==> config.mk <==
export PLATFORM = asap7
export DESIGN_NAME = clk_gate_ctrl_flat
export DESIGN_NICKNAME = d
export VERILOG_FILES = /design/src/rtl/clk_gate_ctrl_if.sv /design/src/rtl/clk_gate_ctrl.sv /design/src/flat_wrapper.sv
export SDC_FILE = /design/constraint.sdc
export NUM_CORES = 1
export LEC_CHECK = 0
export ABC_AREA = 1
export BUFFER_PORTS_ARGS = -buffer_cell BUFx2_ASAP7_75t_R
export CAP_MARGIN = 20
export CORE_MARGIN = 3
export CORE_UTILIZATION = 55
export CORNER = TC
export CTS_CLUSTER_SIZE = 30
export DETAILED_ROUTE_END_ITERATION = 10
export PLACE_DENSITY = 0.79
export REMOVE_ABC_BUFFERS = 1
export SYNTH_ARGS = -nofsm -noshare
export SYNTH_HDL_FRONTEND = slang
export SYNTH_SLANG_ARGS = --single-unit
==> constraint.sdc <==
# times in ps, capacitances in fF
create_clock -name clk -period 326 [get_ports clk]
set_input_delay 81.5 -clock clk [delete_from_list [all_inputs] [get_ports clk]]
set_output_delay 81.5 -clock clk [all_outputs]
set_load 0.5 [all_outputs]
==> src/rtl/clk_gate_ctrl_if.sv <==
// Bundle of configuration, per-domain handshake and gate-enable signals for clk_gate_ctrl.
// master drives the controller inputs; slave is the controller itself.
interface clk_gate_ctrl_if #(
    parameter int NUM_DOM = 4,
    parameter int IDLE_W  = 8
);
    logic                cfg_enable;
    logic [IDLE_W-1:0]   idle_thresh;
    logic [NUM_DOM-1:0]  activity;
    logic [NUM_DOM-1:0]  wake_req;
    logic [NUM_DOM-1:0]  sleep_ack;
    logic [NUM_DOM-1:0]  clk_en;
    logic [NUM_DOM-1:0]  sleep_req;
    logic [NUM_DOM-1:0]  dom_ready;
    logic                all_off;

    // sleep_req/sleep_ack form a level handshake: the controller holds sleep_req
    // while in DRAIN and samples sleep_ack only there; activity aborts the request.
    modport master (
        output cfg_enable, idle_thresh, activity, wake_req, sleep_ack,
        input  clk_en, sleep_req, dom_ready, all_off
    );

    modport slave (
        input  cfg_enable, idle_thresh, activity, wake_req, sleep_ack,
        output clk_en, sleep_req, dom_ready, all_off
    );
endinterface

==> src/rtl/clk_gate_ctrl.sv <==
// Per-domain clock-gate sequencer: ON -> DRAIN (sleep handshake) -> OFF -> WAKE -> ON.
// All outputs are registered and decoded from the next state so they align with it.
module clk_gate_ctrl #(
    parameter int NUM_DOM  = 4,
    parameter int IDLE_W   = 8,
    parameter int WAKE_CYC = 4,
    parameter int WAKE_W   = 4
) (
    input  logic                   clk,
    input  logic                   reset_n,
    clk_gate_ctrl_if.slave         bus,
    output logic [2*NUM_DOM-1:0]   dbg_state
);
    typedef enum logic [1:0] {
        ST_ON    = 2'd0,
        ST_DRAIN = 2'd1,
        ST_OFF   = 2'd2,
        ST_WAKE  = 2'd3
    } dom_state_e;

    localparam logic [IDLE_W-1:0] IDLE_ONE  = IDLE_W'(1);
    localparam logic [WAKE_W-1:0] WAKE_ONE  = WAKE_W'(1);
    localparam logic [WAKE_W-1:0] WAKE_LOAD = WAKE_W'(WAKE_CYC - 1);

    logic [NUM_DOM-1:0] on_d;
    logic [NUM_DOM-1:0] drain_d;
    logic [NUM_DOM-1:0] off_d;

    for (genvar g = 0; g < NUM_DOM; g++) begin : g_dom
        dom_state_e        state_q, state_d;
        logic [IDLE_W-1:0] idle_q, idle_d;
        logic [WAKE_W-1:0] wake_q, wake_d;

        always_ff @(posedge clk or negedge reset_n) begin
            if (!reset_n) begin
                state_q <= ST_ON;
                idle_q  <= '0;
                wake_q  <= '0;
            end else begin
                state_q <= state_d;
                idle_q  <= idle_d;
                wake_q  <= wake_d;
            end
        end

        always_comb begin
            state_d = state_q;
            idle_d  = idle_q;
            wake_d  = wake_q;
            case (state_q)
                ST_ON: begin
                    if (bus.activity[g])
                        idle_d = '0;
                    else if (idle_q != '1)
                        idle_d = idle_q + IDLE_ONE;
                    // Equality (not >=) so a lowered threshold waits for activity to clear the count.
                    if (bus.cfg_enable && (bus.idle_thresh != '0) && !bus.activity[g] &&
                        (idle_q == bus.idle_thresh - IDLE_ONE))
                        state_d = ST_DRAIN;
                end
                ST_DRAIN: begin
                    if (bus.activity[g] || !bus.cfg_enable) begin
                        state_d = ST_ON;
                        idle_d  = '0;
                    end else if (bus.sleep_ack[g]) begin
                        state_d = ST_OFF;
                    end
                end
                ST_OFF: begin
                    if (bus.activity[g] || bus.wake_req[g] || !bus.cfg_enable) begin
                        state_d = ST_WAKE;
                        wake_d  = WAKE_LOAD;
                    end
                end
                ST_WAKE: begin
                    if (wake_q == '0) begin
                        state_d = ST_ON;
                        idle_d  = '0;
                    end else begin
                        wake_d = wake_q - WAKE_ONE;
                    end
                end
                default: state_d = ST_ON;
            endcase
        end

        assign on_d[g]    = (state_d == ST_ON);
        assign drain_d[g] = (state_d == ST_DRAIN);
        assign off_d[g]   = (state_d == ST_OFF);
        assign dbg_state[2*g +: 2] = state_q;
    end

    always_ff @(posedge clk or negedge reset_n) begin
        if (!reset_n) begin
            bus.clk_en    <= '1;
            bus.sleep_req <= '0;
            bus.dom_ready <= '1;
            bus.all_off   <= 1'b0;
        end else begin
            bus.clk_en    <= ~off_d;
            bus.sleep_req <= drain_d;
            bus.dom_ready <= on_d;
            bus.all_off   <= &off_d;
        end
    end
endmodule

==> src/flat_wrapper.sv <==
// flat-port wrapper written by rule: the top's interface ports become plain ports
module clk_gate_ctrl_flat 
#(
    parameter int NUM_DOM  = 4,
    parameter int IDLE_W   = 8,
    parameter int WAKE_CYC = 4,
    parameter int WAKE_W   = 4
)
  (clk, reset_n, dbg_state, bus_cfg_enable, bus_idle_thresh, bus_activity, bus_wake_req, bus_sleep_ack, bus_clk_en, bus_sleep_req, bus_dom_ready, bus_all_off);
  clk_gate_ctrl_if #(.NUM_DOM(NUM_DOM), .IDLE_W(IDLE_W)) bus_i ();
  input  logic clk;
  input  logic reset_n;
  output logic [2*NUM_DOM-1:0] dbg_state;
  input wire logic [$bits(bus_i.cfg_enable)-1:0] bus_cfg_enable;
  input wire logic [$bits(bus_i.idle_thresh)-1:0] bus_idle_thresh;
  input wire logic [$bits(bus_i.activity)-1:0] bus_activity;
  input wire logic [$bits(bus_i.wake_req)-1:0] bus_wake_req;
  input wire logic [$bits(bus_i.sleep_ack)-1:0] bus_sleep_ack;
  output wire logic [$bits(bus_i.clk_en)-1:0] bus_clk_en;
  output wire logic [$bits(bus_i.sleep_req)-1:0] bus_sleep_req;
  output wire logic [$bits(bus_i.dom_ready)-1:0] bus_dom_ready;
  output wire logic [$bits(bus_i.all_off)-1:0] bus_all_off;
  assign bus_i.cfg_enable = bus_cfg_enable;
  assign bus_i.idle_thresh = bus_idle_thresh;
  assign bus_i.activity = bus_activity;
  assign bus_i.wake_req = bus_wake_req;
  assign bus_i.sleep_ack = bus_sleep_ack;
  assign bus_clk_en = bus_i.clk_en;
  assign bus_sleep_req = bus_i.sleep_req;
  assign bus_dom_ready = bus_i.dom_ready;
  assign bus_all_off = bus_i.all_off;
  clk_gate_ctrl #(.NUM_DOM(NUM_DOM), .IDLE_W(IDLE_W), .WAKE_CYC(WAKE_CYC), .WAKE_W(WAKE_W)) u_core (.clk(clk), .reset_n(reset_n), .bus(bus_i), .dbg_state(dbg_state));
endmodule
==> results.py <==
metrics = {
    "timing": {
        "final-setup-viol-count": 0,
        "rsz0062_at_grt": "false",
        "finClkSkew_ps": 4.55,
        "timing_hold_violations_final": 0,
        "worst_setup_slack_final_ps": 8.47,
        "clock.fmax_mhz": 3150,
        "worstMarginPinSlew_ps": 133,
        "min_period_over_period_pct": 97.4,
        "max-slew-margin-rel_pct": 58.3,
        "final_max_slew_viol_count": 0,
        "timing.final.crit_period_ps": 318,
    },
    "synth": {
        "yosysSeqAreaShare_pct": 38.3,
        "synthXorXnorAreaFrac_pct": 4.72,
        "synth_simple_gate_area_share_pct": 25.8,
        "postSynthRegisterBits": 69,
        "synthesized_area_fraction_occupied_by_ao_oa_aoi_and_oai_cells_pct": 22.1,
        "post_synth_instance_area_um2": 68.2,
        "postSynth.topFlopCell": "DFFASRHQNx1",
        "yosysTopAreaCell": "DFFASRHQNx1",
        "synthesized_netlist_cell_count": 529,
        "synth.yosys.warnings": 1,
        "synth_top_cells_by_area": "DFFASRHQNx1 (38%), NOR2x1 (7.2%), INVx1 (6.9%)",
        "main_combinational_cell_family_by_area_after_synthesis": "simple AND/OR/NAND/NOR gates",
        "synth.top_cells.by_count": "INVx1 (108), DFFASRHQNx1 (69), NOR2x1 (56), AO21x1 (41)",
        "post-synth-top-count-cell": "INVx1",
        "post_synth_num_cell_types": 33,
        "synthAdderAreaFrac_pct": 0,
        "synth-async-reset-ratio_pct": 100,
        "yosysTopAreaCellShare_pct": 38.3,
        "syn-mean-instance-area_um2": 0.129,
    },
    "pwr": {
        "total_leakage_power_nw": 59.4,
        "power.total_w": 0.00114,
        "cellPowerDensity_nw_per_um2": 13700,
        "worst_ir_drop_vdd_uv": 9090,
    },
    "place": {
        "portBuffers": 43,
        "hpwlAfterDp_um": 1150,
        "post_dp_cell_area_um2": 80.7,
        "detailedPlace.worstSlack_ps": -24.0,
        "gpl.final_weighted_congestion": 0.574,
        "dpl.cell_count": 767,
    },
    "floorplan": {
        "dieWidth_um": 17.1,
        "core.rowCount": 40,
        "design.die.area_um2": 294,
        "floorplan.initialDensity_pct": 57.0,
        "io_pins": 44,
        "die_height_um": 17.1,
        "floorplan.core_area_um2": 120,
    },
    "worst_setup_path": {
        "path_cells": "NOR2x1 -> AND3x2 -> AND2x2 -> NAND2x1 -> NOR2x1 -> AOI21x1 -> NAND2x2 -> INVx3 -> BUFx3 -> NAND2x1 -> AND3x1",
        "worst_path_largest_cell_delay_ps": 67,
        "worst_setup_path_start_kind": "register",
        "crit_slowest_cell": "DFFASRHQNx1",
        "critical_path_class": "register to register",
        "crit_end_element": "register",
        "critPathMaxFanout": 9,
        "required_ps": 377,
        "worst-endpoint-arrival_ps": 369,
    },
    "clock_network": {
        "holdBufCountCts": 0,
        "source_to_sink_clock_delay_at_the_later_pin_of_the_worst_skew_pair_ps": 66,
        "clk_root_buffer_cell": "BUFx4",
        "cts_tree": "built",
        "cts_htree_levels": 3,
        "cts.path.max_buffers": 2,
        "cts_made_buffers": 9,
        "cts.reportedPaths.clkPinSlew_ps": 26,
        "clock_sinks": 69,
    },
    "finish": {
        "number_of_diodes": 0,
        "final_util_pct": 69.9,
        "fillerInstances": 611,
        "final-seq-area_um2": 26.2,
        "area_delta_synth_final_pct": 22.5,
        "drive_gt1_share_pct": 29.1,
        "finish.cell_count_without_fillers": 791,
        "area_taken_by_multi_input_logic_gates_um2": 36.0,
        "number_of_nets_in_the_layout": 729,
        "postLayoutCellArea_um2": 83.5,
    },
    "grt": {
        "global_route.overflow_total": 0,
        "grt_start_max_net_pins": 29,
        "grt_pass1_vias": 4634,
        "grt_use_m3_pct": 11.6,
        "grtUsagem2_pct": 12.2,
        "grt_first_pass_wirelength_um": 2210,
        "global_route.usage.m4_pct": 1.28,
        "grt_most_used_layer": "M2",
        "grt_usage_pct": 5.67,
    },
    "routing": {
        "detail_route.vias_per_cell": 6.27,
        "drt_iter0_drc": 57,
        "post_drt_wl_per_cell_um": 1.73,
        "drt_pass1_iterations": 3,
        "via_count": 4959,
        "m4WireLength_um": 121,
        "wl_m3_um": 688,
        "drc_errors": 0,
        "detail_route.wirelength.m2_um": 498,
        "wirelength_um": 1370,
        "final_antenna_net_count": 0,
    },
    "worst_hold_path": {
        "timing.hold.worst.class": "input pin to async pin",
    },
    "run": {
        "max_cap_viol_count": 0,
    },
    "outcome": {
        "run_status": "complete, no violations",
    },
}
[per-stage QoR]
step	hold slack, ps	setup TNS, ps
2_1_floorplan	52.6	-74.3
3_3_place_gp	54.7	-174
3_5_place_dp	56.7	-226
4_1_cts	31.6	0
5_1_grt	30.7	0
6_report	31.1	0
[layout make-up]
class / count / area share, %
Timing Repair Buffer: 106 / 10.6
Sequential cell: 69 / 31.3
Tap cell: 80 / 2.79
Tie cell: 69 / 3.61
Clock buffer: 9 / 1.10
Clock inverter: 7 / 1.33
Inverter: 114 / 6.13
Multi-Input combinational cell: 337 / 43.1
[per-layer routing]
metal	vias up	part of all wire [%]
M1	1959	-
M2	2689	36
M3	258	50
M4	51	8.8
M5	2	4.5
M6	0	0
M7	-	0
[cell families after synthesis]
kind of cell,Yosys count
compound gates,139
xor+xnor,20
buf+inv,122
flops,69
other cells,1
simple gates,178
[path summary, 6_finish.rpt]
| check | startpoint | endpoint | slack [ps] | cells past startpoint |
|---|---|---|---|---|
| setup / recovery | u_core.g_dom[1].idle_q[0]$_DFFE_PN0P_ | u_core.g_dom[1].idle_q[1]$_DFFE_PN0P_ | 8 | 11 |
| hold / removal | reset_n | u_core.g_dom[0].wake_q[2]$_DFFE_PN0P_ | 31 | 1 |
| setup reg to reg | u_core.g_dom[1].idle_q[0]$_DFFE_PN0P_ | u_core.g_dom[1].idle_q[1]$_DFFE_PN0P_ | 8 | 11 |
| hold reg to reg | u_core.g_dom[1].wake_q[3]$_DFFE_PN0P_ | u_core.g_dom[1].wake_q[3]$_DFFE_PN0P_ | 55 | 1 |
| max in group asynchronous | reset_n | u_core.g_dom[2].idle_q[3]$_DFFE_PN0P_ | 191 | 2 |
| min in group clk | bus_sleep_ack[0] | u_core.g_dom[0].state_q[1]$_DFF_PN0_ | 42 | 2 |
[timing repair]
item	4_1_cts	5_1_grt
pin swaps	2	1
setup buffers	1	7
resized for setup	1	3
setup endpoints to repair	5	10
[report_power, final]
| part | internal [W] | switching (W) |
|---|---|---|
| Sequential | 0.000296 | 0.0000460 |
| Clock | 0.0000627 | 0.000106 |
| Combinational | 0.000285 | 0.000346 |
[registers in the layout, summed over array words and instances, names as in the netlist]
register              flops
u_core.bus.clk_en         4
u_core.bus.sleep_req      4
u_core.g_dom.state_q      8
u_core.g_dom.wake_q      16
u_core.bus.dom_ready      4
u_core.g_dom.idle_q      32
u_core.bus.all_off        1
[critical path: cells and delay by family (launching register included)]
family / cells / cell delay [ps]
AOI/OAI and AO/OA: 1 / 18
buffers and inverters: 2 / 37
DFF: 1 / 67
and+or+nand+nor: 8 / 179
[layout by cell type (no fill, tap or decap), drive strengths merged]
| master | count |
|---|---|
| AND2 | 21 |
| AND3 | 19 |
| AND4 | 7 |
| AO21 | 41 |
| AO22 | 4 |
| AOI21 | 40 |
| AOI211 | 4 |
| AOI22 | 2 |
| BUF | 115 |
| CKINVDC | 2 |
| DFFASRHQN | 69 |
| INV | 119 |
| NAND2 | 45 |
| NAND3 | 9 |
| NOR2 | 62 |
| NOR3 | 6 |
| OA21 | 20 |
| OA22 | 1 |
| OAI21 | 27 |
| OR2 | 1 |
| OR3 | 5 |
| OR4 | 3 |
| TIEHI | 69 |
| XNOR2 | 5 |
| XOR2 | 15 |
No activity file was read; power rests on OpenSTA's default activity.
